File: config.mk
export PLATFORM = ihp-sg13g2
export DESIGN_NAME = unidade_busca_flat
export DESIGN_NICKNAME = d
export VERILOG_FILES = /design/src/rtl/unidade_busca_pkg.sv /design/src/rtl/unidade_busca_if.sv /design/src/rtl/unidade_busca_sincroniza_borda.sv /design/src/rtl/unidade_busca.sv /design/src/flat_wrapper.sv
export SDC_FILE = /design/constraint.sdc
export NUM_CORES = 1
export LEC_CHECK = 0
export BUFFER_PORTS_ARGS = -buffer_cell sg13g2_buf_2
export CORE_ASPECT_RATIO = 1.1
export CORE_MARGIN = 30
export CORE_UTILIZATION = 50
export CTS_BUF_LIST = sg13g2_buf_2
export CTS_CLUSTER_DIAMETER = 50
export CTS_CLUSTER_SIZE = 4
export DETAILED_ROUTE_END_ITERATION = 16
export PLACE_DENSITY = 0.89
export RECOVER_POWER = 50
export SYNTH_ARGS = -nofsm -noshare
export SYNTH_HDL_FRONTEND = slang
export SYNTH_SLANG_ARGS = --single-unit
File: constraint.sdc
create_clock -name clock -period 2.2 [get_ports clock]
set_clock_uncertainty 0.1 [all_clocks]
set_input_delay 0.11 -clock clock [delete_from_list [all_inputs] [get_ports clock]]
set_output_delay 0.11 -clock clock [all_outputs]
set_load 0.05 [all_outputs]
File: src/rtl/unidade_busca_pkg.sv
// Shared definitions for the fetch/sequencing unit: opcode constants,
// sequencer state encoding and default widths.
package pacote_processador;

  localparam int ADDR_W_PADRAO = 10;
  localparam int DATA_W_PADRAO = 32;

  localparam logic [5:0] OP_FIM           = 6'b011111;
  localparam logic [5:0] OP_ULTIMO_VALIDO = 6'b100110;

  typedef enum logic [1:0] {
    BUSCA  = 2'd0,
    EXEC   = 2'd1,
    ESPERA = 2'd2,
    PARADO = 2'd3
  } estado_t;

  function automatic logic opcode_indefinido(input logic [5:0] op);
    return op > OP_ULTIMO_VALIDO;
  endfunction

endpackage

File: src/rtl/unidade_busca_if.sv
// Bundle between the fetch unit, instruction memory, control unit and operator button.
// master = fetch unit side, slave = everything around it.
interface unidade_busca_if #(
  parameter int ADDR_W = 10,
  parameter int DATA_W = 32
);
  logic [DATA_W-1:0] instrucao;
  logic [ADDR_W-1:0] endInstrucao;
  logic [5:0]        opcode;
  logic              DesvioControl;
  logic              jumpControl;
  logic              branchControl;
  logic              branchTipo;
  logic              ulaZero;
  logic              status;
  logic [DATA_W-1:0] regValor;
  logic              confirma;
  logic [ADDR_W-1:0] pcLink;
  logic              commit;
  logic              espera;
  logic              parado;

  modport master (
    input  instrucao, DesvioControl, jumpControl, branchControl, branchTipo,
           ulaZero, status, regValor, confirma,
    output endInstrucao, opcode, pcLink, commit, espera, parado
  );

  modport slave (
    output instrucao, DesvioControl, jumpControl, branchControl, branchTipo,
           ulaZero, status, regValor, confirma,
    input  endInstrucao, opcode, pcLink, commit, espera, parado
  );
endinterface

File: src/rtl/unidade_busca_sincroniza_borda.sv
// Two-flop synchronizer for an asynchronous push-button followed by a
// registered rising-edge detector producing a one-cycle pulse.
module sincroniza_borda (
  input  logic clk,
  input  logic rst_n,
  input  logic sinal_i,
  output logic borda_o
);
  // [0],[1] synchronizer stages, [2] previous synchronized value
  logic [2:0] sinc_q;

  // NOTE: sequential state uses non-blocking assignments so every flop samples pre-edge values.
  always_ff @(posedge clk or negedge rst_n) begin
    if (!rst_n) sinc_q <= '0;
    else        sinc_q <= {sinc_q[1:0], sinal_i};
  end

  assign borda_o = sinc_q[1] & ~sinc_q[2];
endmodule

File: src/rtl/unidade_busca.sv
// Instruction fetch/sequencing unit: holds PC and IR, walks BUSCA/EXEC,
// computes the next PC from control-unit feedback, waits for the operator and halts on fim.
module unidade_busca
  import pacote_processador::*;
#(
  parameter int ADDR_W = ADDR_W_PADRAO,
  parameter int DATA_W = DATA_W_PADRAO
) (
  input logic             clock,
  input logic             reset,
  unidade_busca_if.master bus
);
  localparam logic [ADDR_W-1:0] UM = 1;

  estado_t           estado_q, estado_d;
  logic [ADDR_W-1:0] pc_q, pc_d;
  logic [5:0]        ir_q;
  logic              espera_q, parado_q;
  logic              borda_confirma;
  logic [5:0]        opcode_atual;
  logic [ADDR_W-1:0] pc_mais_um;
  logic              desvio_tomado;
  logic              commit;

  sincroniza_borda u_sincroniza_borda (
    .clk     (clock),
    .rst_n   (reset),
    .sinal_i (bus.confirma),
    .borda_o (borda_confirma)
  );

  // During EXEC the control unit must see the fresh opcode in the same cycle; IR keeps it afterwards.
  assign opcode_atual  = (estado_q == EXEC) ? bus.instrucao[DATA_W-1 -: 6] : ir_q;
  assign pc_mais_um    = pc_q + UM;
  assign desvio_tomado = bus.branchControl & (bus.ulaZero ^ bus.branchTipo);

  // NOTE: every always_comb output gets a default first, so no path can infer a latch.
  always_comb begin
    estado_d = estado_q;
    pc_d     = pc_q;
    commit   = 1'b0;
    case (estado_q)
      BUSCA: estado_d = EXEC;
      EXEC: begin
        if (opcode_atual == OP_FIM) begin
          estado_d = PARADO;
        end else if (bus.status) begin
          estado_d = ESPERA;
        end else begin
          estado_d = BUSCA;
          if (bus.DesvioControl) begin
            pc_d   = bus.jumpControl ? bus.regValor[ADDR_W-1:0] : bus.instrucao[ADDR_W-1:0];
            commit = 1'b1;
          end else if (desvio_tomado) begin
            pc_d   = bus.instrucao[ADDR_W-1:0];
            commit = 1'b1;
          end else begin
            pc_d   = pc_mais_um;
            commit = ~opcode_indefinido(opcode_atual);
          end
        end
      end
      ESPERA: begin
        if (borda_confirma) begin
          pc_d     = pc_mais_um;
          commit   = 1'b1;
          estado_d = BUSCA;
        end
      end
      PARADO:  estado_d = PARADO;
      default: estado_d = BUSCA;
    endcase
  end

  always_ff @(posedge clock or negedge reset) begin
    if (!reset) begin
      estado_q <= BUSCA;
      pc_q     <= '0;
      ir_q     <= '0;
      espera_q <= 1'b0;
      parado_q <= 1'b0;
    end else begin
      estado_q <= estado_d;
      pc_q     <= pc_d;
      if (estado_q == EXEC) ir_q <= opcode_atual;
      espera_q <= (estado_d == ESPERA);
      parado_q <= (estado_d == PARADO);
    end
  end

  assign bus.endInstrucao = pc_q;
  assign bus.opcode       = opcode_atual;
  assign bus.pcLink       = (estado_q == EXEC) ? pc_mais_um : '0;
  assign bus.commit       = commit;
  assign bus.espera       = espera_q;
  assign bus.parado       = parado_q;
endmodule

File: src/flat_wrapper.sv
// flat-port wrapper written by rule: the top's interface ports become plain ports
module unidade_busca_flat import pacote_processador::*;
#(
  parameter int ADDR_W = ADDR_W_PADRAO,
  parameter int DATA_W = DATA_W_PADRAO
)
  (clock, reset, bus_instrucao, bus_DesvioControl, bus_jumpControl, bus_branchControl, bus_branchTipo, bus_ulaZero, bus_status, bus_regValor, bus_confirma, bus_endInstrucao, bus_opcode, bus_pcLink, bus_commit, bus_espera, bus_parado);
  unidade_busca_if #(.ADDR_W(ADDR_W), .DATA_W(DATA_W)) bus_i ();
  input logic clock;
  input logic reset;
  input wire logic [$bits(bus_i.instrucao)-1:0] bus_instrucao;
  input wire logic [$bits(bus_i.DesvioControl)-1:0] bus_DesvioControl;
  input wire logic [$bits(bus_i.jumpControl)-1:0] bus_jumpControl;
  input wire logic [$bits(bus_i.branchControl)-1:0] bus_branchControl;
  input wire logic [$bits(bus_i.branchTipo)-1:0] bus_branchTipo;
  input wire logic [$bits(bus_i.ulaZero)-1:0] bus_ulaZero;
  input wire logic [$bits(bus_i.status)-1:0] bus_status;
  input wire logic [$bits(bus_i.regValor)-1:0] bus_regValor;
  input wire logic [$bits(bus_i.confirma)-1:0] bus_confirma;
  output wire logic [$bits(bus_i.endInstrucao)-1:0] bus_endInstrucao;
  output wire logic [$bits(bus_i.opcode)-1:0] bus_opcode;
  output wire logic [$bits(bus_i.pcLink)-1:0] bus_pcLink;
  output wire logic [$bits(bus_i.commit)-1:0] bus_commit;
  output wire logic [$bits(bus_i.espera)-1:0] bus_espera;
  output wire logic [$bits(bus_i.parado)-1:0] bus_parado;
  assign bus_i.instrucao = bus_instrucao;
  assign bus_i.DesvioControl = bus_DesvioControl;
  assign bus_i.jumpControl = bus_jumpControl;
  assign bus_i.branchControl = bus_branchControl;
  assign bus_i.branchTipo = bus_branchTipo;
  assign bus_i.ulaZero = bus_ulaZero;
  assign bus_i.status = bus_status;
  assign bus_i.regValor = bus_regValor;
  assign bus_i.confirma = bus_confirma;
  assign bus_endInstrucao = bus_i.endInstrucao;
  assign bus_opcode = bus_i.opcode;
  assign bus_pcLink = bus_i.pcLink;
  assign bus_commit = bus_i.commit;
  assign bus_espera = bus_i.espera;
  assign bus_parado = bus_i.parado;
  unidade_busca #(.ADDR_W(ADDR_W), .DATA_W(DATA_W)) u_core (.clock(clock), .reset(reset), .bus(bus_i));
endmodule
File: ihp-sg13g2_excerpts/config.mk
# From ihp-sg13g2/config.mk (excerpt)
# A value set with ?= is a default, which the design's own settings replace.
export DONT_USE_CELLS += \
sg13g2_lgcp_1 \
sg13g2_sighold \
sg13g2_slgcp_1 \
sg13g2_dfrbp_2
export IO_PLACER_V ?= Metal2
export IO_PLACER_H ?= Metal3
export MIN_ROUTING_LAYER    ?= Metal2
export MAX_ROUTING_LAYER    ?= Metal5
File: ihp-sg13g2_excerpts/tech.lef
# From ihp-sg13g2/lef/sg13g2_tech.lef (excerpt)
LAYER Metal2
  TYPE ROUTING ;
  DIRECTION VERTICAL ;
  PITCH 0.48 ;
  WIDTH 0.20 ;
END Metal2
LAYER Metal3
  TYPE ROUTING ;
  DIRECTION HORIZONTAL ;
  PITCH 0.42 ;
  WIDTH 0.20 ;
END Metal3
LAYER Metal4
  TYPE ROUTING ;
  DIRECTION VERTICAL ;
  PITCH 0.48 ;
  WIDTH 0.20 ;
END Metal4
LAYER Metal5
  TYPE ROUTING ;
  DIRECTION HORIZONTAL ;
  PITCH 0.42 ;
  WIDTH 0.20 ;
END Metal5
# From ihp-sg13g2/lef/sg13g2_stdcell.lef (excerpt)
SITE CoreSite
  CLASS CORE ;
  SIZE 0.48 BY 3.78 ;
END CoreSite
File: ihp-sg13g2_excerpts/setRC.tcl
# From ihp-sg13g2/setRC.tcl (excerpt)
# kohm/um and pF/um, for estimates until the routed wires are extracted.
set_layer_rc -layer Metal2 -resistance 2.53519E-03 -capacitance 1.69121E-04
set_layer_rc -layer Metal3 -resistance 1.54329E-03 -capacitance 1.82832E-04
set_layer_rc -layer Metal4 -resistance 6.31424E-04 -capacitance 1.66454E-04
set_layer_rc -layer Metal5 -resistance 6.84051E-04 -capacitance 8.57431E-05
set_wire_rc -signal -resistance 2.07259E-03 -capacitance 1.73072E-04
set_wire_rc -clock -resistance 2.48603E-03 -capacitance 1.44812E-04
File: ihp-sg13g2_excerpts/cells.lib
/* An excerpt, not the whole library; the values are those that the flow read. It holds, for a
   selection of cell families, the type with the most instances after synthesis of run 1. It also
   covers part of the worst setup path after layout of run 1. Delay tables are given for some arcs
   of that path, cut to the rows and columns near its slews and loads. Where several tables fit an
   arc's edges, the slowest sets its delay; tables that set no delay on this path are left out. The
   other tables are samples, cut to their first index points. Everything else is left out. */
/* ihp-sg13g2/lib/sg13g2_stdcell_typ_1p20V_25C.lib */
library (sg13g2_stdcell_typ_1p20V_25C) {
  delay_model : table_lookup;
  capacitive_load_unit (1,pf);
  leakage_power_unit : "1pW";
  time_unit : "1ns";
  voltage_unit : "1V";
  input_threshold_pct_fall : 50;
  input_threshold_pct_rise : 50;
  nom_temperature : 25;
  nom_voltage : 1.2;
  output_threshold_pct_fall : 50;
  output_threshold_pct_rise : 50;
  slew_lower_threshold_pct_fall : 20;
  slew_lower_threshold_pct_rise : 20;
  slew_upper_threshold_pct_fall : 80;
  slew_upper_threshold_pct_rise : 80;
  operating_conditions (sg13g2_stdcell_typ_1p20V_25C) {
    process : 1;
    temperature : 25;
    voltage : 1.2;
  }
  power_lut_template (POWER_7x7ds1) {
    variable_1 : input_transition_time;
    variable_2 : total_output_net_capacitance;
  }
  lu_table_template (TIMING_DELAY_7x7ds1) {
    variable_1 : input_net_transition;
    variable_2 : total_output_net_capacitance;
  }
  power_lut_template (passive_POWER_7x1ds1) {
    variable_1 : input_transition_time;
  }
  cell (sg13g2_a22oi_1) {
    area : 10.8486;
    pin (Y) {
      direction : "output";
      function : "!((A1*A2)+(B1*B2))";
      max_capacitance : 0.3;
      timing () {
        related_pin : "B1";
        timing_sense : negative_unate;
        timing_type : combinational;
        when : "(A1 * !A2)";
        cell_rise (TIMING_DELAY_7x7ds1) {
          index_1 ("0.0186, 0.0966");
          index_2 ("0.001, 0.0234, 0.039");
          values ( \
            "0.0570122, 0.189285, 0.279486", \
            "0.0875936, 0.225227, 0.315707" \
          );
        }
      }
    }
    pin (A1) {
      direction : "input";
      capacitance : 0.00310361;
    }
    pin (A2) {
      direction : "input";
      capacitance : 0.00309569;
    }
    pin (B1) {
      direction : "input";
      capacitance : 0.00303787;
    }
    pin (B2) {
      direction : "input";
      capacitance : 0.00301539;
    }
  }
  cell (sg13g2_and4_1) {
    area : 14.5152;
    pin (X) {
      direction : "output";
      function : "(A*B*C*D)";
      max_capacitance : 0.3;
      timing () {
        related_pin : "A";
        timing_sense : positive_unate;
        timing_type : combinational;
        cell_fall (TIMING_DELAY_7x7ds1) {
          index_1 ("0.0186, 0.0966");
          index_2 ("0.001, 0.0234");
          values ( \
            "0.0635453, 0.120534", \
            "0.0992837, 0.157571" \
          );
        }
      }
    }
    pin (A) {
      direction : "input";
      capacitance : 0.00236977;
    }
    pin (B) {
      direction : "input";
      capacitance : 0.00249579;
    }
    pin (C) {
      direction : "input";
      capacitance : 0.00249119;
    }
    pin (D) {
      direction : "input";
      capacitance : 0.00249915;
    }
  }
  cell (sg13g2_buf_1) {
    area : 7.2576;
    pin (X) {
      direction : "output";
      function : "A";
      max_capacitance : 0.3;
      timing () {
        related_pin : "A";
        timing_sense : positive_unate;
        timing_type : combinational;
        cell_rise (TIMING_DELAY_7x7ds1) {
          index_1 ("0.0186, 0.0966, 0.174, 0.3294");
          index_2 ("0.001, 0.0234, 0.039, 0.0648");
          values ( \
            "0.0497009, 0.115315, 0.158891, 0.230819", \
            "0.0829743, 0.149228, 0.192875, 0.26469", \
            "0.103788, 0.170779, 0.214343, 0.286279", \
            "0.132908, 0.202704, 0.246186, 0.317797" \
          );
        }
      }
    }
    pin (A) {
      direction : "input";
      capacitance : 0.00226339;
    }
  }
  cell (sg13g2_dfrbpq_1) {
    area : 48.9888;
    cell_leakage_power : 510.516;
    pin (Q) {
      direction : "output";
      function : "IQ";
      max_capacitance : 0.3;
    }
    pin (CLK) {
      direction : "input";
      capacitance : 0.00276968;
      internal_power () {
        rise_power (passive_POWER_7x1ds1) {
          index_1 ("0.0186, 0.0966");
          values ( \
            "0.0110468, 0.0106605" \
          );
        }
      }
    }
    pin (D) {
      direction : "input";
      capacitance : 0.00141962;
    }
    pin (RESET_B) {
      direction : "input";
      capacitance : 0.00508666;
    }
    ff (IQ,IQN) {
      clear : "RESET_B'";
      clocked_on : "CLK";
      next_state : "D";
    }
  }
  cell (sg13g2_mux2_1) {
    area : 18.144;
    pin (X) {
      direction : "output";
      function : "(!S*A0)+(S*A1)";
      max_capacitance : 0.3;
      timing () {
        related_pin : "S";
        timing_sense : negative_unate;
        timing_type : combinational;
        when : "(A0 * !A1)";
        cell_fall (TIMING_DELAY_7x7ds1) {
          index_1 ("0.174, 0.3294, 0.6408");
          index_2 ("0.001, 0.0234");
          values ( \
            "0.193266, 0.259153", \
            "0.223782, 0.289763", \
            "0.268417, 0.334422" \
          );
        }
      }
    }
    pin (A0) {
      direction : "input";
      capacitance : 0.00278055;
    }
    pin (A1) {
      direction : "input";
      capacitance : 0.00288461;
    }
    pin (S) {
      direction : "input";
      capacitance : 0.00505031;
    }
  }
  cell (sg13g2_nand2_1) {
    area : 7.2576;
    cell_leakage_power : 81.2456;
    pin (Y) {
      direction : "output";
      function : "!(A*B)";
      max_capacitance : 0.3;
    }
    pin (A) {
      direction : "input";
      capacitance : 0.00288593;
    }
    pin (B) {
      direction : "input";
      capacitance : 0.00297812;
    }
  }
  cell (sg13g2_nand2b_2) {
    area : 14.5152;
    pin (Y) {
      direction : "output";
      function : "!(!A_N*B)";
      max_capacitance : 0.6;
      timing () {
        related_pin : "A_N";
        timing_sense : positive_unate;
        timing_type : combinational;
        cell_rise (TIMING_DELAY_7x7ds1) {
          index_1 ("0.0186, 0.0966, 0.174");
          index_2 ("0.001, 0.0468, 0.078");
          values ( \
            "0.0679004, 0.13623, 0.179769", \
            "0.107314, 0.176272, 0.219833", \
            "0.133942, 0.204032, 0.247426" \
          );
        }
      }
    }
    pin (A_N) {
      direction : "input";
      capacitance : 0.00219968;
    }
    pin (B) {
      direction : "input";
      capacitance : 0.00561566;
    }
  }
  cell (sg13g2_o21ai_1) {
    area : 9.072;
    cell_leakage_power : 126.64;
    pin (Y) {
      direction : "output";
      function : "!((A1+A2)*B1)";
      max_capacitance : 0.3;
      timing () {
        related_pin : "B1";
        timing_sense : negative_unate;
        timing_type : combinational;
        when : "(!A1 * A2)";
        cell_fall (TIMING_DELAY_7x7ds1) {
          index_1 ("0.0966, 0.174, 0.3294");
          index_2 ("0.001, 0.0234");
          values ( \
            "0.0513187, 0.164905", \
            "0.0623565, 0.198658", \
            "0.0764785, 0.250706" \
          );
        }
      }
      internal_power () {
        related_pin : "B1";
        rise_power (POWER_7x7ds1) {
          index_1 ("0.0186, 0.0966, 0.174");
          index_2 ("0.001, 0.0234, 0.039");
          values ( \
            "0.00172614, 0.00224959, 0.00224182", \
            "0.00156982, 0.00200902, 0.00204874", \
            "0.00172095, 0.00186158, 0.00200056" \
          );
        }
      }
    }
    pin (A1) {
      direction : "input";
      capacitance : 0.00337155;
    }
    pin (A2) {
      direction : "input";
      capacitance : 0.0033406;
    }
    pin (B1) {
      direction : "input";
      capacitance : 0.00320963;
    }
  }
}
## Cells and area after synthesis of run 1, for the excerpt's cell types

Cells by type:

| library cell | number | area of all instances (um^2) |
|---|---|---|
| nand2_1 | 26 | 188.7 |
| dfrbpq_1 | 23 | 1126.7 |
| o21ai_1 | 23 | 208.7 |
| mux2_1 | 18 | 326.6 |
| a22oi_1 | 4 | 43.4 |
| buf_1 | 4 | 29.0 |
| and4_1 | 1 | 14.5 |
| nand2b_2 | 1 | 14.5 |
| types not in the excerpt (17) | 78 | 747.5 |
| total | 178 | 2699.7 |

## Slew, load and delay along the final worst setup path of run 1

Loads are pin plus wire capacitance. Wire resistance can move a delay away from a plain table lookup.

| start of the path | value |
|---|---|
| path kind | reg-to-reg |
| launch clock arrival | 0.1929 ns |

Arc by arc:

| library cell | arc | transitions | input wire delay (ns) | input transition (ns) | output load (pF) | cell delay (ns) | arrival at the output (ns) |
|---|---|---|---|---|---|---|---|
| dfrbpq_1 | CLK to Q | rise to rise | 0.0000 | 0.0562 | 0.0178 | 0.2235 | 0.4164 |
| nand2b_2 | A_N to Y | rise to rise | 0.0002 | 0.0803 | 0.0346 | 0.1492 | 0.5658 |
| buf_1 | A to X | rise to rise | 0.0005 | 0.0905 | 0.0434 | 0.2019 | 0.7683 |
| mux2_1 | S to X | rise to fall | 0.0008 | 0.1816 | 0.0163 | 0.2396 | 1.0087 |
| and4_1 | A to X | fall to fall | 0.0003 | 0.0740 | 0.0137 | 0.1217 | 1.1308 |
| o21ai_1 | A1 to Y | fall to rise | 0.0002 | 0.0547 | 0.0304 | 0.2868 | 1.4177 |
| buf_1 | A to X | rise to rise | 0.0005 | 0.3224 | 0.0343 | 0.2314 | 1.6496 |
| o21ai_1 | B1 to Y | rise to fall | 0.0005 | 0.1467 | 0.0071 | 0.0931 | 1.7432 |
| a22oi_1 | B1 to Y | fall to rise | 0.0001 | 0.0804 | 0.0039 | 0.0990 | 1.8423 |

| end of the path | value |
|---|---|
| arrival | 1.8423 ns |
| data required time | 2.1816 ns |
| slack | 0.3393 ns |

==> metrics.md, run 1 <==
| Metric | Value |
|---|---|
| Clk root buf | buf_2 |
| Relative slew slack | 85.6% |
| Later-pin clock latency in the skew report | 0.21 ns |
| Net switching power | 203 µW |
| Peak Freq | 537 MHz |
| Crit. End Element | flop |
| CTS tree | done |
| Final HPWL DP | 5.67 mm |
| Detailed Route Iter0 Violations | 101 |
| Congestion Overflow GR | 0 |
| Non-filler instance count after layout | 261 |
| Final Slew Violations | 0 |
| Synthesized area per cell | 15.2 µm² |
| Drt wl/cell | 25.8 µm |
| Synth Warn # | 1 |
| DIE WIDTH | 130 µm |
| Top-count cell post-synth | nand2_1 |
| Die H | 137 µm |
| # nets final | 335 |
| ANT nets after route | 0 |
| DRC | 0 |
| Worst path slowest cell | o21ai_1 |
| Syn nets | 251 |
| Largest stage delay on the critical path | 0.29 ns |
| Cts repair resizes | 0 |
| Htree depth | 2 |
| Yosys top cell by area | dfrbpq_1 |
| Final WL | 6.74 mm |
| Placed cell count | 247 |
| Top FF cell, synth | dfrbpq_1 |
| Clock power share | 14.9% |
| Period utilization | 84.6% |
| Initial antenna violation count | 0 |
| Worst hold path type | in2reg |
| Critical path arrival | 1.84 ns |
| Fin util | 65.6% |
| Site Rows | 20 |
| Pleak | 135 nW |
| Setup bufs post-CTS | 0 |
| #FFs+latches synth | 23 |
| Minimum clock period | 1.86 ns |
| Placer Congestion | 0.568 |
| Max-Cap Viols | 0 |
| Ports | 102 |
| Clock buffer depth | 2 |
| First-pass iteration count of the detailed router | 4 |
| Layout cell share with drive strength beyond 1 | 21.8% |
| Peak VDD IR | 2.81 mV |
| Post-Syn Area | 0.00270 mm² |
| Combinational share of power | 19.1% |
| Pins over their fanout limit | 0 |
| Fin. Hold Viols | 0 |
| Tap cells | 0 |
| CTS Buf Count | 5 |
| Post-synth top cells | 26 x nand2_1, 23 x dfrbpq_1, 23 x o21ai_1 |
| Vias per cell | 5.63 |
| Cells along the critical path | nand2b_2, buf_1, mux2_1, and4_1, o21ai_1, buf_1, o21ai_1, a22oi_1 |
| Cell Pwr Density | 258 mW/mm² |
| Unique masters post-synth | 25 |
| Clock-pin slew on the worst setup and hold paths | 0.07 ns |
| Cells on worst reg2reg path | 8 |
| Number of global-route vias before repair | 1,474 |
| First-pass GRT wire length | 10.0 mm |
| Synth Instances | 178 |
| Diodes inserted | 0 |
| Final setup fails | 0 |
| Internal Power | 686 µW |
| Top post-synthesis cells by area | dfrbpq_1 42%, mux2_1 12%, o21ai_1 7.7%, nand2_1 7.0%, a21oi_1 5.4% |
| Largest net degree at the start of global routing | 9 |
| Total track usage | 5.08% |
| Setup tns final | 0 ns |
| Area Overhead vs Synth | 27.8% |
| WP data required | 2.18 ns |
| Sequential power share | 66.1% |
| CP max FO | 8 |
| Clock Sinks | 23 |
| Total number of vias | 1,470 |
| Worst hold path cell count | 2 |
| Net switching share of the total power | 22.8% |
| Crit Path Category | reg2reg |
| Register area share after synthesis | 41.7% |
| Worst-margin pin slew | 0.361 ns |
| Pwr Total | 889 µW |
| Die area | 0.0178 mm² |
| Core Area | 0.00526 mm² |
| PortBufs | 63 |
| Crit path launch type | flop |
| Unrepaired setup endpoints after global routing | false |
| Synth top area share | 41.7% |
| Status | completed |
| Starting Density | 51.3% |
final timing paths:
check                                                         start                                   to  slack, ns
worst max register to register                   u_core.estado_q[1]           u_core.bus.endInstrucao[6]       0.34
worst min-delay path                              bus_instrucao[31]                       u_core.ir_q[5]       0.03
min in group asynchronous                                     reset  u_core.u_sincroniza_borda.sinc_q[0]       0.36
max in group asynchronous                                     reset           u_core.bus.endInstrucao[7]       1.13
worst max-delay path                             u_core.estado_q[1]           u_core.bus.endInstrucao[6]       0.34
worst min register to register  u_core.u_sincroniza_borda.sinc_q[0]  u_core.u_sincroniza_borda.sinc_q[1]       0.11
layout make-up:
cell class | count | area, µm²
Multi-Input combinational cell | 141 | 1460
Clock inverter | 1 | 5.44
Sequential cell | 23 | 1130
Inverter | 6 | 32.7
Clock buffer | 5 | 45.4
Timing Repair Buffer | 85 | 780
Fill cell | 283 | 1810
power by group through the flow:
stage | logic, mW | clock network, mW | registers [mW]
2_1_floorplan | 0.0732 | 0 | 0.623
3_3_place_gp | 0.161 | 0 | 0.595
3_5_place_dp | 0.165 | 0 | 0.596
4_1_cts | 0.171 | 0.137 | 0.587
5_1_grt | 0.184 | 0.151 | 0.588
6_report | 0.169 | 0.132 | 0.587
per-stage QoR:
step / area (µm²) / hold slack, ns / worst slack [ns]
final: 3450 / 0.0264 / 0.339
after global routing: 3450 / 0.00512 / 0.186
after CTS: 3430 / 0.00514 / 0.345
after detailed placement: 3290 / 0.0907 / 0.363
after global placement: 3290 / 0.0848 / 0.432
after floorplan: 2700 / 0.0422 / 0.475
registers in the layout, indices dropped and copies added (netlist names):
name	flops
u_core.bus.endInstrucao	10
u_core.u_sincroniza_borda.sinc_q	3
u_core.estado_q	2
u_core.ir_q	6
u_core.bus.espera	1
u_core.bus.parado	1
cell usage in the layout, fill, tap and decap left out:
cell,n
a21oi_1,16
nor3_2,1
o21ai_1,23
a22oi_1,4
nand2_1,26
xnor2_1,3
xor2_1,7
and2_1,3
nand4_1,3
and4_1,1
buf_2,55
and3_1,1
nand3b_1,1
nand3_1,3
buf_1,27
mux2_1,18
nor3_1,1
nand2b_1,6
dlygate4sd3_1,8
nor2_1,15
or2_1,5
dfrbpq_1,23
inv_1,7
nor2b_1,3
nand2b_2,1
layer usage:
layer   wire length, µm  global-route usage (%)
Metal2             3640                    13.0
Metal3             2900                    7.87
Metal4              187                       0
Metal5                6                       0
logic make-up (layout without fill, tap and decap cells):
kind of cell | count (synthesis) | count (layout) | share of synthesized area [%]
and+or+nand+nor | 70 | 70 | 21.9
AOI/OAI and AO/OA | 43 | 43 | 14.7
DFF | 23 | 23 | 41.7
muxes | 18 | 18 | 12.1
buffers and inverters | 14 | 97 | 4.17
xor gates and xnor gates | 10 | 10 | 5.38
critical path, delay by kind of cell, from the launching register on:
kind | cells | cell delay [ns]
AOI/OAI and AO/OA | 3 | 0.48
buffers and inverters | 2 | 0.43
DFF | 1 | 0.22
muxes | 1 | 0.24
and+or+nand+nor | 2 | 0.27
repair_timing:
item	4_1_cts	5_1_grt
endpoints found under the hold margin	5	3
setup endpoints to repair	0	0
hold buffers	5	3
Note: power is estimated with default switching activity, not from simulation.
==> inputs of run 2 (changes only) <==
--- a/config.mk
+++ b/config.mk
@@ -8,12 +8,12 @@
 export BUFFER_PORTS_ARGS = -buffer_cell sg13g2_buf_2
 export CORE_ASPECT_RATIO = 1.1
 export CORE_MARGIN = 30
-export CORE_UTILIZATION = 50
+export CORE_UTILIZATION = 46
 export CTS_BUF_LIST = sg13g2_buf_2
 export CTS_CLUSTER_DIAMETER = 50
 export CTS_CLUSTER_SIZE = 4
 export DETAILED_ROUTE_END_ITERATION = 16
-export PLACE_DENSITY = 0.89
+export PLACE_DENSITY = 0.83
 export RECOVER_POWER = 50
 export SYNTH_ARGS = -nofsm -noshare
 export SYNTH_HDL_FRONTEND = slang
==> constraint.sdc (replaced) <==
create_clock -name clock -period 1.8 [get_ports clock]
set_clock_uncertainty 0.1 [all_clocks]
set_input_delay 0.09 -clock clock [delete_from_list [all_inputs] [get_ports clock]]
set_output_delay 0.09 -clock clock [all_outputs]
set_load 0.05 [all_outputs]
==> metrics.md, run 2 (same netlist as run 1, synthesis figures left out) <==
| Metric | Value |
|---|---|
| ANT nets after route | 0 (unchanged) |
| Max reg flops | 10 (unchanged) |
| Die H | 140 µm (+2.4%) |
| Crit path from | u_core.bus.endInstrucao[1] |
| Commonest non-fill, non-tap cell in the layout | buf_2 |
| Crit path to | bus_pcLink[7] |
| Final WL | 6.95 mm (+3.1%) |
| Clock Sinks | 23 (unchanged) |
| Peak Freq | 608 MHz |
| Worst hold path type | in2reg |
| Starting Density | 46.9% (-4.4 points) |
| Commonest non-fill, non-tap cells in the layout | 57 x buf_2, 28 x buf_1, 26 x nand2_1 |
| Minimum clock period | 1.64 ns |
| Clock buffer depth | 2 (unchanged) |
| Cells on worst reg2reg path | 9 (+1) |
| CP max FO | 6 (-2) |
| Die area | 0.0187 mm² (+4.7%) |
| Crit Path Category | reg2out |
| Final setup fails | 0 (unchanged) |
| Worst-margin pin slew | 0.230 ns (-0.131 ns) |
| Drt wl/cell | 25.9 µm (+0.36%) |
| Status | completed |
| Crit. End Element | primary output |
| Cell Pwr Density | 308 mW/mm² (+19%) |
| Critical path arrival | 1.45 ns (-0.39 ns) |
| Detailed Route Iter0 Violations | 108 (+6.9%) |
| Largest net degree at the start of global routing | 9 (unchanged) |
| CTS tree | done |
| PortBufs | 63 (unchanged) |
| Unrepaired setup endpoints after global routing | false |
| Later-pin clock latency in the skew report | 0.21 ns (about the same) |
| FF-to-FF End | u_core.bus.endInstrucao[6] |
| Total number of vias | 1,483 (+0.88%) |
| Diodes inserted | 0 (unchanged) |
| FF-to-FF setup slack | 0.31 ns (-0.03 ns) |
| Placer Congestion | 0.542 (-4.7%) |
| Relative slew slack | 90.8% (+5.2 points) |
| DIE WIDTH | 133 µm (+2.3%) |
| # nets final | 342 (+2.1%) |
| Clk root buf | buf_2 |
| Tap cells | 0 (unchanged) |
| Fin. Hold Viols | 0 (unchanged) |
| Htree depth | 2 (unchanged) |
| Area Overhead vs Synth | 31.7% |
| Core Area | 0.00575 mm² (+9.3%) |
| Fin util | 61.8% (-3.8 points) |
| Reg2reg start | u_core.estado_q[1] |
| Site Rows | 21 (+5.0%) |
| Layout cell share with drive strength beyond 1 | 23.1% (+1.3 points) |
| Max-Cap Viols | 0 (unchanged) |
| Pins over their fanout limit | 0 (unchanged) |
| Cts repair resizes | 0 (unchanged) |
| Pwr Total | 1.09 mW (+23%) |
| Pleak | 156 nW (+16%) |
| Congestion Overflow GR | 0 (unchanged) |
| First-pass GRT wire length | 10.2 mm (+1.9%) |
| Ports | 102 (unchanged) |
| Crit path launch type | flop |
| First-pass iteration count of the detailed router | 4 (unchanged) |
| WP data required | 1.61 ns (-0.57 ns) |
| DRC | 0 (unchanged) |
| Final Slew Violations | 0 (unchanged) |
| Number of global-route vias before repair | 1,490 (+1.1%) |
| Initial antenna violation count | 0 (unchanged) |
| Peak VDD IR | 3.31 mV (+18%) |
| Period utilization | 91.3% |
| Vias per cell | 5.53 (-1.8%) |
| Setup tns final | 0 ns (unchanged) |
| Total track usage | 5.10% (+0.025 points) |
| CTS Buf Count | 5 (unchanged) |
| Clock-pin slew on the worst setup and hold paths | 0.07 ns (about the same) |
| Final HPWL DP | 5.59 mm (-1.4%) |
==> run 2: cell types whose count changed in the layout (fill, tap and decap cells not counted) <==
cell,before,now
buf_2,55,57
buf_8,0,2
buf_1,27,28
buf_4,0,1
dlygate4sd3_1,8,9
==> run 2: where the power goes <==
part	internal [mW]	switching (mW)
sequential	0.697	0.0201
combinational	0.0866	0.124
clock	0.0573	0.109
==> run 2: worst max-delay path: stages (launching register included) <==
cell,delay (ns)
dfrbpq_1,0.26
nand4_1,0.24
nor2_1,0.25
nand2_1,0.16
xor2_1,0.13
nor2_1,0.06
buf_2,0.15
==> run 2: how the worst min path moves through the flow <==
stage | endpoint | depth (start not counted) | start | slack (ns)
after floorplan | u_core.u_sincroniza_borda.sinc_q[0] | 0 | bus_confirma | 0.02
after global placement | u_core.u_sincroniza_borda.sinc_q[0] | 1 | bus_confirma | 0.08
after detailed placement | u_core.u_sincroniza_borda.sinc_q[0] | 1 | bus_confirma | 0.08
after CTS | u_core.bus.endInstrucao[0] | 4 | bus_instrucao[0] | 0.09
after global routing | u_core.bus.endInstrucao[0] | 4 | bus_instrucao[0] | 0.08
final | u_core.bus.endInstrucao[0] | 4 | bus_instrucao[0] | 0.10
==> run 2: timing repair <==
action / 4_1_cts / 5_1_grt
hold buffers: 9 / 0
setup buffers: 0 / 2
hold endpoints to repair: 9 / 0
endpoints found under the setup margin: 0 / 6
==> run 2: area by class of cell <==
type | instances | area (µm²)
repair buffers | 92 | 884
multi-input cells | 141 | 1460
clock buffers | 5 | 45.4
clock inverters | 1 | 5.44
fillers | 326 | 2200
inverters | 6 | 32.7
flip-flops and latches | 23 | 1130
==> run 2: metrics by stage <==
step | worst slack (ns) | cell area, µm² | instances | hold WS, ns
5_1_grt | 0.0358 | 3550 | 268 | 0.0780
4_1_cts | 0.0593 | 3550 | 266 | 0.0909
2_1_floorplan | 0.0955 | 2700 | 178 | 0.0222
3_3_place_gp | 0.128 | 3360 | 251 | 0.0816
3_5_place_dp | 0.0964 | 3360 | 251 | 0.0813
6_report | 0.157 | 3550 | 268 | 0.101
==> run 2: routing by layer <==
metal,wire (µm),track usage (%)
Metal2,4270,14.4
Metal3,2510,6.87
Metal4,157,0
Metal5,0,0
==> inputs of run 3 (changes only) <==
--- a/config.mk
+++ b/config.mk
@@ -6,7 +6,7 @@
 export NUM_CORES = 1
 export LEC_CHECK = 0
 export BUFFER_PORTS_ARGS = -buffer_cell sg13g2_buf_2
-export CORE_ASPECT_RATIO = 1.1
+export CORE_ASPECT_RATIO = 0.9
 export CORE_MARGIN = 30
 export CORE_UTILIZATION = 46
 export CTS_BUF_LIST = sg13g2_buf_2
==> metrics.md, run 3 (same netlist as run 1, synthesis figures left out) <==
| Metric | Value |
|---|---|
| Site Rows | 19 (-9.5%) |
| Delay-heaviest family, CP | simple AND/OR/NAND/NOR gates |
| Vias per cell | 5.69 (+2.8%) |
| Fin. Hold Viols | 0 (unchanged) |
| Commonest non-fill, non-tap cell in the layout | buf_2 |
| Cells on worst reg2reg path | 9 (unchanged) |
| Area Overhead vs Synth | 29.4% |
| Unrepaired setup endpoints after global routing | false |
| CTS tree | done |
| Setup tns final | 0 ns (unchanged) |
| Critical path arrival | 1.62 ns (+0.17 ns) |
| Initial antenna violation count | 0 (unchanged) |
| Total number of vias | 1,508 (+1.7%) |
| Later-pin clock latency in the skew report | 0.21 ns (about the same) |
| Setup bufs post-CTS | 0 (unchanged) |
| PortBufs | 63 (unchanged) |
| Fillcell total | 333 (+2.1%) |
| Htree depth | 2 (unchanged) |
| Layout cell share with drive strength beyond 1 | 22.3% (-0.87 points) |
| Pwr Total | 1.09 mW (-0.22%) |
| Peak VDD IR | 2.08 mV (-37%) |
| Hold EP | u_core.bus.endInstrucao[5] |
| CTS Buf Count | 5 (unchanged) |
| Diodes inserted | 0 (unchanged) |
| Number of global-route vias before repair | 1,480 (-0.67%) |
| Congestion Overflow GR | 0 (unchanged) |
| Pleak | 160 nW (+2.1%) |
| Core Area | 0.00576 mm² (about the same) |
| Starting Density | 46.9% (about the same) |
| Commonest non-fill, non-tap cells in the layout | 57 x buf_2, 28 x buf_1, 26 x nand2_1 |
| Period utilization | 90.4% (-0.93 points) |
| Final WL | 6.98 mm (+0.55%) |
| First-pass GRT wire length | 10.3 mm (+0.63%) |
| # nets final | 339 (-0.88%) |
| Final HPWL DP | 5.69 mm (+1.7%) |
| Pins over their fanout limit | 0 (unchanged) |
| Reg2reg start | u_core.estado_q[0] |
| WP data required | 1.79 ns (+0.18 ns) |
| Crit. End Element | flop |
| Fin util | 60.7% (-1.1 points) |
| Cell Pwr Density | 312 mW/mm² (+1.5%) |
| Detailed Route Iter0 Violations | 72 (-33%) |
| Max-Cap Viols | 0 (unchanged) |
| Clock Sinks | 23 (unchanged) |
| Final setup fails | 0 (unchanged) |
| Final Slew Violations | 0 (unchanged) |
| Largest stage delay on the critical path | 0.26 ns (about the same) |
| Buffers & Inverters on Critical Path | 3 (+2) |
| Crit path launch type | flop |
| First-pass iteration count of the detailed router | 4 (unchanged) |
| Ports | 102 (unchanged) |
| Die area | 0.0187 mm² (about the same) |
| Die H | 133 µm (-5.5%) |
| Status | completed |
| CP max FO | 8 (+2) |
| Placer Congestion | 0.522 (-3.6%) |
| Worst hold path cell count | 4 (unchanged) |
| DIE WIDTH | 141 µm (+5.8%) |
| Worst-margin pin slew | 0.332 ns (+0.102 ns) |
| FF-to-FF setup slack | 0.17 ns (-0.14 ns) |
| Crit Path Category | reg2reg |
| Non-filler instance count after layout | 265 (-1.1%) |
| Worst hold path type | in2reg |
| Total track usage | 5.07% (-0.026 points) |
| Placed cell count | 250 (-0.40%) |
| Largest net degree at the start of global routing | 9 (unchanged) |
| Most used cell, CP | buf_2 |
| Relative slew slack | 86.8% (-4.1 points) |
| Clock-pin slew on the worst setup and hold paths | 0.07 ns (about the same) |
| Clk root buf | buf_2 |
| Peak Freq | 615 MHz (+1.0%) |
| FF-to-FF End | u_core.bus.endInstrucao[0] |
| Max reg flops | 10 (unchanged) |
| HP Start | bus_instrucao[5] |
| DRC | 0 (unchanged) |
| ANT nets after route | 0 (unchanged) |
| Clock buffer depth | 2 (unchanged) |
| Worst path slowest cell | dfrbpq_1 |
| Minimum clock period | 1.63 ns (-0.0167 ns) |
| Tap cells | 0 (unchanged) |
| Drt wl/cell | 26.4 µm (+1.7%) |
| Cells along the critical path | nand2b_2, buf_2, mux2_1, and4_1, o21ai_1, buf_1, buf_2, nand3_1, and3_1 |
[run 3: cell types whose count changed in the layout (fill, tap and decap cells not counted)]
cell   before  now
buf_8       2    0
buf_4       1    0
[run 3: how the worst max path moves through the flow]
stage	to	slack, ns	cells past startpoint	from
final	u_core.bus.endInstrucao[0]	0.17	9	u_core.estado_q[0]
after global placement	u_core.bus.endInstrucao[0]	0.19	9	u_core.estado_q[1]
after global routing	bus_pcLink[7]	0.03	6	u_core.bus.endInstrucao[2]
after CTS	u_core.bus.endInstrucao[0]	0.13	9	u_core.estado_q[1]
after detailed placement	u_core.bus.endInstrucao[0]	0.15	9	u_core.estado_q[1]
after floorplan	bus_pcLink[9]	0.1	5	u_core.bus.endInstrucao[0]
[run 3: worst min-delay path, stage by stage]
cell and delay [ns]:
buf_2 0.05, mux2_1 0.09, o21ai_1 0.06, a21oi_1 0.07
[run 3: metrics by stage]
stage	setup WS [ns]	hold slack, ns	area, µm²
3_5_place_dp	0.148	0.0817	3320
3_3_place_gp	0.186	0.0817	3320
5_1_grt	0.0334	0.108	3490
2_1_floorplan	0.0955	0.0222	2700
4_1_cts	0.131	0.00438	3500
6_report	0.173	0.103	3490
[run 3: report_power, final]
| group | switching, mW | total (mW) | internal [mW] |
|---|---|---|---|
| clock | 0.106 | 0.164 | 0.0573 |
| combinational | 0.124 | 0.209 | 0.0857 |
| sequential | 0.0211 | 0.718 | 0.697 |
| total | 0.251 | 1.09 | 0.840 |
[run 3: area by class of cell]
cell class,count,area [µm²],share of cell area (%)
Clock buffer,5,45.4,1.30
Clock inverter,1,5.44,0.156
Inverter,6,32.7,0.935
Multi-Input combinational cell,141,1460,41.8
Sequential cell,23,1130,32.3
Timing Repair Buffer,89,822,23.5
[run 3: what timing repair did]
item,CTS,global route
hold buffers,8,1
resized for setup,0,1
endpoints found under the hold margin,10,1
endpoints found under the setup margin,0,1
[run 3: metal layers]
layer	track usage (%)	wire (µm)
Metal5	0	0
Metal4	0	120
Metal3	6.55	2530
Metal2	14.6	4340
